--- config.mk ---
export PLATFORM = asap7
export DESIGN_NAME = imem_boot_loader
export DESIGN_NICKNAME = d
export VERILOG_FILES = /design/src/rtl/imem_boot_loader.sv
export SDC_FILE = /design/constraint.sdc
export NUM_CORES = 1
export LEC_CHECK = 0
export BUFFER_PORTS_ARGS = -buffer_cell BUFx2_ASAP7_75t_R
export CAP_MARGIN = 10
export CORE_MARGIN = 0.75
export CORE_UTILIZATION = 45
export CORNER = BC
export DETAILED_ROUTE_END_ITERATION = 8
export HOLD_SLACK_MARGIN = 12.0
export PLACE_DENSITY_LB_ADDON = 0.3
export SETUP_SLACK_MARGIN = 2.0
export SYNTH_ARGS = -nofsm -noshare
export SYNTH_HDL_FRONTEND = slang
export SYNTH_SLANG_ARGS = --single-unit
--- constraint.sdc ---
# times in ps, capacitances in fF
create_clock -name clk -period 330 [get_ports clk]
set_input_delay 66 -clock clk [delete_from_list [all_inputs] [get_ports clk]]
set_output_delay 66 -clock clk [all_outputs]
set_load 1 [all_outputs]
--- src/rtl/imem_boot_loader.sv ---
// imem_boot_loader
//   Receives a program image as a valid/ready stream of DATA_W-bit words, writes it into
//   instruction memory and sequences the core: cpu_rst is held high while loading and for
//   RST_HOLD cycles after the last write, then released together with a one-cycle cpu_start.
//   Stream format: one header word (low ADDR_W bits = base address), then payload words,
//   the final one tagged with s_last.
//
// Ports
//   clk, rst                 clock, asynchronous active-high reset
//   load_req                 start (or restart) a load; honoured only when idle or running
//   s_valid/s_data/s_last    image stream in; s_ready is registered
//   imem_we/addr/wdata       instruction-memory write port, one cycle after each transfer
//   cpu_rst, cpu_start       core reset and start pulse
//   busy, done               loading in progress / image loaded and core running (sticky)
//   err_overflow             payload ran past the top of memory (sticky)
//   err_checksum             checksum mismatch (sticky), 0 unless checksum build
//   word_count               payload words written in the current load
//
// Build option: define LOADER_CHECKSUM_EN to treat the s_last word as an XOR checksum over
// the written payload; the checksum word is then neither written nor counted.
module imem_boot_loader #(
  parameter int unsigned ADDR_W   = 12,
  parameter int unsigned DATA_W   = 16,
  parameter int unsigned RST_HOLD = 2
) (
  input  logic              clk,
  input  logic              rst,
  input  logic              load_req,
  input  logic              s_valid,
  input  logic [DATA_W-1:0] s_data,
  input  logic              s_last,
  output logic              s_ready,
  output logic              imem_we,
  output logic [ADDR_W-1:0] imem_addr,
  output logic [DATA_W-1:0] imem_wdata,
  output logic              cpu_rst,
  output logic              cpu_start,
  output logic              busy,
  output logic              done,
  output logic              err_overflow,
  output logic              err_checksum,
  output logic [ADDR_W:0]   word_count
);

  localparam logic [2:0] StIdle = 3'd0;
  localparam logic [2:0] StHdr  = 3'd1;
  localparam logic [2:0] StLoad = 3'd2;
  localparam logic [2:0] StHold = 3'd3;
  localparam logic [2:0] StRun  = 3'd4;

  localparam logic [ADDR_W-1:0] AddrMax  = '1;
  localparam logic [3:0]        HoldLast = 4'(RST_HOLD - 1);

  logic [2:0]        state_q, state_d;
  logic              s_ready_q, s_ready_d;
  logic [ADDR_W-1:0] addr_q, addr_d;
  logic              wrote_top_q, wrote_top_d;
  logic [3:0]        hold_q, hold_d;
  logic              imem_we_q, imem_we_d;
  logic [ADDR_W-1:0] imem_addr_q, imem_addr_d;
  logic [DATA_W-1:0] imem_wdata_q, imem_wdata_d;
  logic              cpu_start_q, cpu_start_d;
  logic              done_q, done_d;
  logic              err_ovf_q, err_ovf_d;
  logic [ADDR_W:0]   wcnt_q, wcnt_d;

  logic xfer, start_load, csum_word, csum_ok, wr_word, ovf_hit;

  assign xfer       = s_valid & s_ready_q;
  assign start_load = load_req & ((state_q == StIdle) | (state_q == StRun));

`ifdef LOADER_CHECKSUM_EN
  logic [DATA_W-1:0] csum_q, csum_d;
  logic              err_csum_q, err_csum_d;

  assign csum_word = s_last;
  assign csum_ok   = (s_data == csum_q);

  always_comb begin
    csum_d     = csum_q;
    err_csum_d = err_csum_q;
    if (start_load) begin
      csum_d     = '0;
      err_csum_d = 1'b0;
    end else if (wr_word) begin
      csum_d = csum_q ^ s_data;
    end
    if ((state_q == StLoad) && xfer && s_last && !csum_ok) begin
      err_csum_d = 1'b1;
    end
  end

  always_ff @(posedge clk or posedge rst) begin
    if (rst) begin
      csum_q     <= '0;
      err_csum_q <= 1'b0;
    end else begin
      csum_q     <= csum_d;
      err_csum_q <= err_csum_d;
    end
  end

  assign err_checksum = err_csum_q;
`else
  assign csum_word    = 1'b0;
  assign csum_ok      = 1'b1;
  assign err_checksum = 1'b0;
`endif

  // Once the top word has been written, later payload words are swallowed, not written.
  assign wr_word = (state_q == StLoad) & xfer & ~csum_word & ~wrote_top_q;
  assign ovf_hit = (state_q == StLoad) & xfer & ~csum_word & wrote_top_q;

  always_comb begin
    state_d      = state_q;
    addr_d       = addr_q;
    wrote_top_d  = wrote_top_q;
    hold_d       = hold_q;
    imem_we_d    = 1'b0;
    imem_addr_d  = imem_addr_q;
    imem_wdata_d = imem_wdata_q;
    cpu_start_d  = 1'b0;
    done_d       = done_q;
    err_ovf_d    = err_ovf_q;
    wcnt_d       = wcnt_q;

    if (start_load) begin
      state_d   = StHdr;
      done_d    = 1'b0;
      err_ovf_d = 1'b0;
      wcnt_d    = '0;
    end

    if (wr_word) begin
      imem_we_d    = 1'b1;
      imem_addr_d  = addr_q;
      imem_wdata_d = s_data;
      wcnt_d       = wcnt_q + 1'b1;
      // Address saturates at the top; the flag remembers that the top slot is used.
      if (addr_q == AddrMax) begin
        wrote_top_d = 1'b1;
      end else begin
        addr_d = addr_q + 1'b1;
      end
    end

    if (ovf_hit) begin
      err_ovf_d = 1'b1;
    end

    case (state_q)
      StHdr: begin
        if (xfer) begin
          addr_d      = s_data[ADDR_W-1:0];
          wrote_top_d = 1'b0;
          hold_d      = '0;
          state_d     = s_last ? StHold : StLoad;
        end
      end
      StLoad: begin
        if (xfer && s_last) begin
          hold_d  = '0;
          state_d = csum_ok ? StHold : StIdle;
        end
      end
      StHold: begin
        // The trailing write cycle does not count toward the hold time.
        if (!imem_we_q) begin
          if (hold_q == HoldLast) begin
            state_d     = StRun;
            done_d      = 1'b1;
            cpu_start_d = 1'b1;
          end else begin
            hold_d = hold_q + 1'b1;
          end
        end
      end
      default: ;
    endcase

    s_ready_d = (state_d == StHdr) | (state_d == StLoad);
  end

  always_ff @(posedge clk or posedge rst) begin
    if (rst) begin
      state_q      <= StIdle;
      s_ready_q    <= 1'b0;
      addr_q       <= '0;
      wrote_top_q  <= 1'b0;
      hold_q       <= '0;
      imem_we_q    <= 1'b0;
      imem_addr_q  <= '0;
      imem_wdata_q <= '0;
      cpu_start_q  <= 1'b0;
      done_q       <= 1'b0;
      err_ovf_q    <= 1'b0;
      wcnt_q       <= '0;
    end else begin
      state_q      <= state_d;
      s_ready_q    <= s_ready_d;
      addr_q       <= addr_d;
      wrote_top_q  <= wrote_top_d;
      hold_q       <= hold_d;
      imem_we_q    <= imem_we_d;
      imem_addr_q  <= imem_addr_d;
      imem_wdata_q <= imem_wdata_d;
      cpu_start_q  <= cpu_start_d;
      done_q       <= done_d;
      err_ovf_q    <= err_ovf_d;
      wcnt_q       <= wcnt_d;
    end
  end

  assign s_ready      = s_ready_q;
  assign imem_we      = imem_we_q;
  assign imem_addr    = imem_addr_q;
  assign imem_wdata   = imem_wdata_q;
  assign cpu_rst      = (state_q != StRun);
  assign cpu_start    = cpu_start_q;
  assign busy         = (state_q == StHdr) | (state_q == StLoad) | (state_q == StHold);
  assign done         = done_q;
  assign err_overflow = err_ovf_q;
  assign word_count   = wcnt_q;

endmodule

==> results of run 1 <==
-- area by class of cell --
cell class / count / area [sq um]
Tie cell: 67 / 2.93
Sequential cell: 66 / 25.0
Timing Repair Buffer: 73 / 5.45
Clock inverter: 5 / 0.437
Inverter: 69 / 3.13
Tap cell: 78 / 2.27
Fill cell: 598 / 50.3
Multi-Input combinational cell: 208 / 20.9
Clock buffer: 11 / 1.06
-- power breakdown --
part,switching (mW),total [mW],internal [mW]
registers,0.0852,0.517,0.432
logic,0.288,0.615,0.328
clock network,0.121,0.202,0.0809
-- placed cells by master, fill, tap and decap left out, types with 3 or more instances in the layout --
cell type,Yosys,routed
AND2x2,11,11
AND3x1,16,16
AO21x1,46,46
AO221x1,4,4
AO32x1,6,6
AOI21x1,4,4
BUFx2,11,77
BUFx3,3,4
DFFASRHQNx1,66,66
INVx1,65,64
INVx2,2,3
INVx3,1,3
NAND2x1,10,10
NOR2x1,8,8
OA211x2,5,5
OA21x2,36,36
OAI21x1,6,6
OR2x2,9,9
OR3x1,12,12
OR4x1,10,10
OR5x1,4,4
TIEHIx1,1,66
-- cell families (layout without fill, tap and decap cells) --
| logic type | count (synthesis) | count (layout) |
|---|---|---|
| compound gates | 113 | 113 |
| simple gates | 92 | 92 |
| other cells | 2 | 67 |
| buf+inv | 86 | 158 |
| flops | 66 | 66 |
| xor+xnor | 3 | 3 |
-- routing by layer --
layer	wire length (um)	share of wire, %	GRT usage [%]	up-vias
M7	0	0	0	-
M6	0	0	0	0
M5	24	2.4	1.96	0
M4	126	12	3.33	37
M3	478	47	16.3	261
M2	389	38	20.9	2116
M1	-	-	-	1421
-- critical path, delay by kind of cell, from the launching register on --
family | cells | cell delay, ps
simple gates | 2 | 44
flops | 1 | 62
buf+inv | 1 | 13
-- sequential cells by signal, summed over array words and instances (netlist names) --
register	count
imem_wdata	16
word_count	13
err_overflow	1
imem_we	1
cpu_start	1
done	1
addr_q	12
imem_addr	12
s_ready	1
wrote_top_q	1
hold_q	4
state_q	3
-- through the flow --
step	util (%)	power, mW	setup WS, ps	cells
finish	54.9	1.33	98.1	577
global route	54.9	1.39	90.2	577
CTS	54.9	1.34	96.9	577
detailed placement	53.6	1.14	88.1	561
global placement	53.6	1.14	90.3	561
floorplan	-	1.01	132	427
-- worst min-delay path by stage --
stage	slack, ps	end	start
floorplan	44	word_count[9]	word_count[9]
global placement	45	word_count[12]	word_count[12]
detailed placement	46	word_count[12]	word_count[12]
CTS	29	imem_wdata[15]	s_data[15]
global route	26	imem_wdata[13]	s_data[13]
finish	31	imem_wdata[14]	s_data[14]
==> metrics.md, run 1 <==
| Metric | Value |
|---|---|
| Status | `finished, final reports clean` |
| Xor/xnor share of the synthesized area | `less than 1%` |
| Clock transition at path regs | `29 ps` |
| DRC errors left | `0` |
| CP max stage cell | `DFFASRHQNx1` |
| Top post-synthesis cells by area | `DFFASRHQNx1 (49%), AO21x1 (8.0%), OA21x2 (7.3%)` |
| Min-Delay Path Class | `input port to flop` |
| Syn_area_per_cell | `0.140 sq um` |
| Resized cells post-CTS | `0` |
| Hold depth | `2` |
| CTS Buf Count | `9` |
| MaxCap Viol Count | `0` |
| Register-to-Register Path Depth | `5` |
| Fin. max-slew vios | `0` |
| Simple-gate area share of the yosys netlist | `17.3%` |
| R2R setup slack | `100 ps` |
| Crit share post-route | `about 70%` |
| Compound-Gate Fraction of Synth Area | `about 23%` |
| # setup viols final | `0` |
| Clock Tree Buf Depth | `2` |
| Die W | `~12 um` |
| Cts hold-fix bufs | `0` |
| Vias | `between 3k and 4k` |
| Dpl hpwl | `721 um` |
| Crit path capture | `cpu_rst` |
| Fin. Hold Viols | `0` |
| Rel. slew slack | `57.6%` |
| CTS tree | `done` |
| Grt ovf | `0` |
| Global-route wire length before repair | `~1700 um` |
| Iter 0 DRT Violations | `approximately 140` |
| Worst hold margin | `around 31 ps` |
| Clock Skew | `~4.4 ps` |
| Vias in the first global route | `between 3k and 4k` |
| PortBufs | `between 60 and 70` |
| Synth Warn # | `1` |
| Initial Utilization | `a little under half` |
| PwrDens | `~22000 nW/um^2` |
| Maximum vdd drop | `~8400 uV` |
| WP data arrival | `between 150 and 200 ps` |
| Vias per inst | `between 6 and 7` |
| Startpoint Class | `flop` |
| Adder-Cell Fraction of Synth Area | `0%` |
| Post-synth top flop | `DFFASRHQNx1` |
| Root Buffer | `BUFx2` |
| Routability congestion estimate from global placement | `0.591` |
| CP Data Required Time | `around 260 ps` |
| CTS H-tree depth | `3` |
| Die ar. | `approximately 150 sq um` |
| TNS Setup | `0 ps` |
| Final nets | `just over 500` |
| Largest family of logic cells by synthesized area | `compound AO/OA/AOI/OAI gates` |
| CP startpoint | `state_q[0]` |
| RSZ-0062 raised after global routing | `false` |
| Largest area contributor in the netlist | `DFFASRHQNx1` |
| Share of cells above drive strength 1 | `33.1%` |
| Total wire length | `1020 um` |
| CP cell instances | `NAND2x1 > OR2x4 > BUFx2` |
| Largest net degree at the start of global routing | `40` |
| I/O Pins | `70` |
| Dpl cell area | `between 50 and 60 sq um` |
| Post-route ant nets | `0` |
| Cells after Synth | `362` |
| Unique cell type count in the Yosys netlist | `40` |
| Routed WL per cell | `between 1.5 and 2 um` |
| Yosys top cell area share | `49.5%` |
| CP peak stage delay | `just over 60 ps` |
| Core area | `approximately 110 sq um` |
| Synth Register Bits | `66` |
| Crit Path Class | `flop to output pin` |
| Post-synthesis async set-or-reset flop share | `100%` |
| Die Y | `12.1 um` |
| ANT cells | `0` |
| Crit-path max FO | `6` |
| Sequential area share after synthesis | `approximately 49%` |
| Critical path endpoint category | `output pin` |
| First-pass detailed-route iteration total | `4` |
| Worst-Margin Slew | `136 ps` |
| Highest Clock Rate | `between 4 and 5 GHz` |
| Gr usage total | `between 8 and 9%` |
| Final Cell Area | `between 60 and 70 sq um` |
| Most frequent cell after synthesis | `DFFASRHQNx1` |
| Total clock sinks | `66` |
| Worst reg2reg startpoint | `state_q[1]` |
| Worst skew pair latency | `46 ps` |
| # Post-CTS Setup Buffers | `0` |
| Cell Rows | `39` |
| Synth top cells by count | `DFFASRHQNx1 (66), INVx1 (65), AO21x1 (46)` |
| Area grow syn2layout | `21.0%` |
| R2r endpoint | `addr_q[8]` |
| Tmin final | `232 ps` |
| Netlist area before placement | `50.6 sq um` |
| LEAKAGE | `28.1 nW` |
(Power assumes the default switching activity.)
==> run 2, diff against run 1 <==
Clock period 330 ps to 202 ps, I/O delays scaled along.
==> run 2 against run 1 <==
  * Total power increased by 77%
  * Sequential power rose by 56%
  * Cell count grew 7.8%
  * Critical endpoint unchanged
==> metrics.md, run 2 (same netlist as run 1, synthesis figures left out) <==
| Metric | Value |
|---|---|
| Status | `finished, final reports clean (unchanged)` |
| Crit share post-route | `between 90% and 100%` |
| Worst-Margin Slew | `95.1 ps (was 136 ps)` |
| Iter 0 DRT Violations | `112 (was 141)` |
| Register-to-Register Path Depth | `6 (was 5)` |
| RSZ-0062 raised after global routing | `true (was false)` |
| Dpl cell area | `62.2 sq um (was 59.7 sq um)` |
| Vias per inst | `6.54 (was 6.65)` |
| Initial Utilization | `45.4% (unchanged)` |
| Post-route ant nets | `0 (unchanged)` |
| CTS Buf Count | `9 (unchanged)` |
| Hold depth | `3 (was 2)` |
| Cell Rows | `39 (unchanged)` |
| Crit Path Class | `flop to output pin (unchanged)` |
| CP Data Required Time | `162 ps (was 264 ps)` |
| Final nets | `560 (was 515)` |
| Die ar. | `146 sq um (unchanged)` |
| Worst reg2reg startpoint | `state_q[0] (was state_q[1])` |
| R2R setup slack | `5 ps (was 100 ps)` |
| CTS H-tree depth | `3 (unchanged)` |
| Dpl hpwl | `786 um (was 721 um)` |
| Vias in the first global route | `3788 (was 3601)` |
| Grt ovf | `0 (unchanged)` |
| # fillers | `594 (was 598)` |
| I/O Pins | `70 (unchanged)` |
| Root Buffer | `BUFx2 (unchanged)` |
| Vias | `4068 (was 3835)` |
| Non-Filler Instances | `622 (was 577)` |
| TNS Setup | `0 ps (unchanged)` |
| WP data arrival | `159 ps (was 166 ps)` |
| Inst Count DP | `587 (was 561)` |
| Rel. slew slack | `70.3% (was 57.6%)` |
| PortBufs | `68 (unchanged)` |
| Global-route wire length before repair | `1770 um (was 1670 um)` |
| Maximum vdd drop | `13400 uV (was 8410 uV)` |
| Wire length on M4 | `129 um (was 126 um)` |
| CTS tree | `done (unchanged)` |
| Wire length on M2 | `393 um (was 389 um)` |
| LEAKAGE | `33.0 nW (was 28.1 nW)` |
| Final core utilization | `59.0% (was 54.9%)` |
| Crit-path max FO | `4 (was 6)` |
| Largest net degree at the start of global routing | `28 (was 40)` |
| CP cell instances | `BUFx3 > NAND2x2 > OR2x6 > BUFx6f (was NAND2x1 > OR2x4 > BUFx2)` |
| Combinational share of power | `49.6% (was 46.1%)` |
| Most frequent cells in the layout | `BUFx2 (93), DFFASRHQNx1 (66), TIEHIx1 (66) (was BUFx2 (77), DFFASRHQNx1 (66), TIEHIx1 (66))` |
| Highest Clock Rate | `around 5 GHz` |
| Min-Delay Path Class | `input port to flop (unchanged)` |
| Worst Hold End | `imem_wdata[12] (was imem_wdata[14])` |
| Clock transition at path regs | `26 ps (was 29 ps)` |
| MaxCap Viol Count | `0 (unchanged)` |
| Core area | `111 sq um (unchanged)` |
| Flop pwr share | `34.1% (was 38.8%)` |
| Tmin final | `between 150 and 200 ps` |
| Critical path endpoint category | `output pin (unchanged)` |
| Total power | `2.36 mW (was 1.33 mW)` |
| Total wire length | `1070 um (was 1020 um)` |
| Gr usage total | `9.18% (was 8.61%)` |
| Int Pwr | `1.54 mW (was 0.841 mW)` |
| Psw | `0.821 mW (was 0.494 mW)` |
| Startpoint Class | `flop (unchanged)` |
| Die Y | `12.1 um (unchanged)` |
| Share of cells above drive strength 1 | `39.5% (was 33.1%)` |
| Total clock sinks | `66 (unchanged)` |
| M3 routed WL | `527 um (was 478 um)` |
| Routability congestion estimate from global placement | `0.615 (was 0.591)` |
| Most common cell after layout, fill and taps aside | `BUFx2 (unchanged)` |
| Clock Tree Buf Depth | `2 (unchanged)` |
| ANT cells | `0 (unchanged)` |
| # setup viols final | `0 (unchanged)` |
| Die W | `12.1 um (unchanged)` |
| Worst hold start | `s_data[12] (was s_data[14])` |
| Clock power share | `16.3% (was 15.1%)` |
| First-pass detailed-route iteration total | `4 (unchanged)` |
| Routed WL per cell | `1.73 um (was 1.76 um)` |
| Switching share of power | `34.8% (was 37.0%)` |
| Fin. Hold Viols | `0 (unchanged)` |
| Worst skew pair latency | `46 ps (about the same)` |
| CP peak stage delay | `53 ps (was 62 ps)` |
| Clock Skew | `3.72 ps (was 4.40 ps)` |
| R2r endpoint | `word_count[7] (was addr_q[8])` |
| DRC errors left | `0 (unchanged)` |
| Area grow syn2layout | `29.9% (was 21.0%)` |
| Top Metal Used | `M5 (unchanged)` |
| Final Cell Area | `65.7 sq um (was 61.2 sq um)` |
| Max reg flops | `16 (unchanged)` |
| CP max stage cell | `DFFASRHQNx1 (unchanged)` |
| Fin. max-slew vios | `0 (unchanged)` |
| PwrDens | `35900 nW/um^2 (was 21800 nW/um^2)` |
run 2: changes by cell type in the layout (fill, tap and decap cells not counted), sizes merged:
cell,change
BUF,+48
INV,-3
run 2: final cells by class:
type,count,area [sq um],share of cell area [%]
Clock inverter,2,0.160,0.244
Tie cell,67,2.93,4.46
Clock buffer,14,1.66,2.53
Sequential cell,66,25.0,38.1
Multi-Input combinational cell,208,21.1,32.0
Timing Repair Buffer,118,9.46,14.4
Inverter,69,3.15,4.79
Tap cell,78,2.27,3.46
run 2: worst max-delay path: cells and delay by family (launching register included):
| kind | cells | cell delay, ps |
|---|---|---|
| buf+inv | 2 | 32 |
| simple gates | 2 | 27 |
| flops | 1 | 53 |
run 2: repair_timing:
item / in CTS / in global routing
hold buffers: 17 / 0
setup buffers: 1 / 1
hold endpoints to repair: 42 / 0
pin swaps: 4 / 3
setup endpoints to repair: 2 / 13
gates resized for setup: 3 / 7
run 2: how the worst max path moves through the flow:
stage                    start            end  slack (ps)
floorplan           state_q[2]  word_count[7]           6
finish              state_q[1]        cpu_rst           3
global route        state_q[1]        cpu_rst          -3
global placement       s_valid      addr_q[1]           9
CTS                 state_q[1]        cpu_rst         0.4
detailed placement  state_q[2]  word_count[7]           5
run 2: layer usage:
metal / up-vias / track usage [%]
M7: - / 0
M6: 0 / 0
M5: 0 / 2.41
M4: 39 / 3.87
M3: 275 / 18.2
M2: 2244 / 20.6
M1: 1510 / -
run 2: per-stage QoR:
step | hold WS [ps] | setup slack (ps)
6_report | 17.2 | 2.72
5_1_grt | 13.2 | -3.21
4_1_cts | 16.4 | 0.446
3_5_place_dp | 45.6 | 4.62
3_3_place_gp | 45.2 | 8.66
2_1_floorplan | 43.9 | 6.34
run 2: power by group through the flow:
stage               Sequential, mW  Clock [mW]  Combinational, mW
global placement             0.819           0               1.13
finish                       0.804       0.385               1.17
global route                 0.814       0.404               1.23
floorplan                    0.834           0              0.820
detailed placement           0.821           0               1.14
CTS                          0.803       0.388               1.16
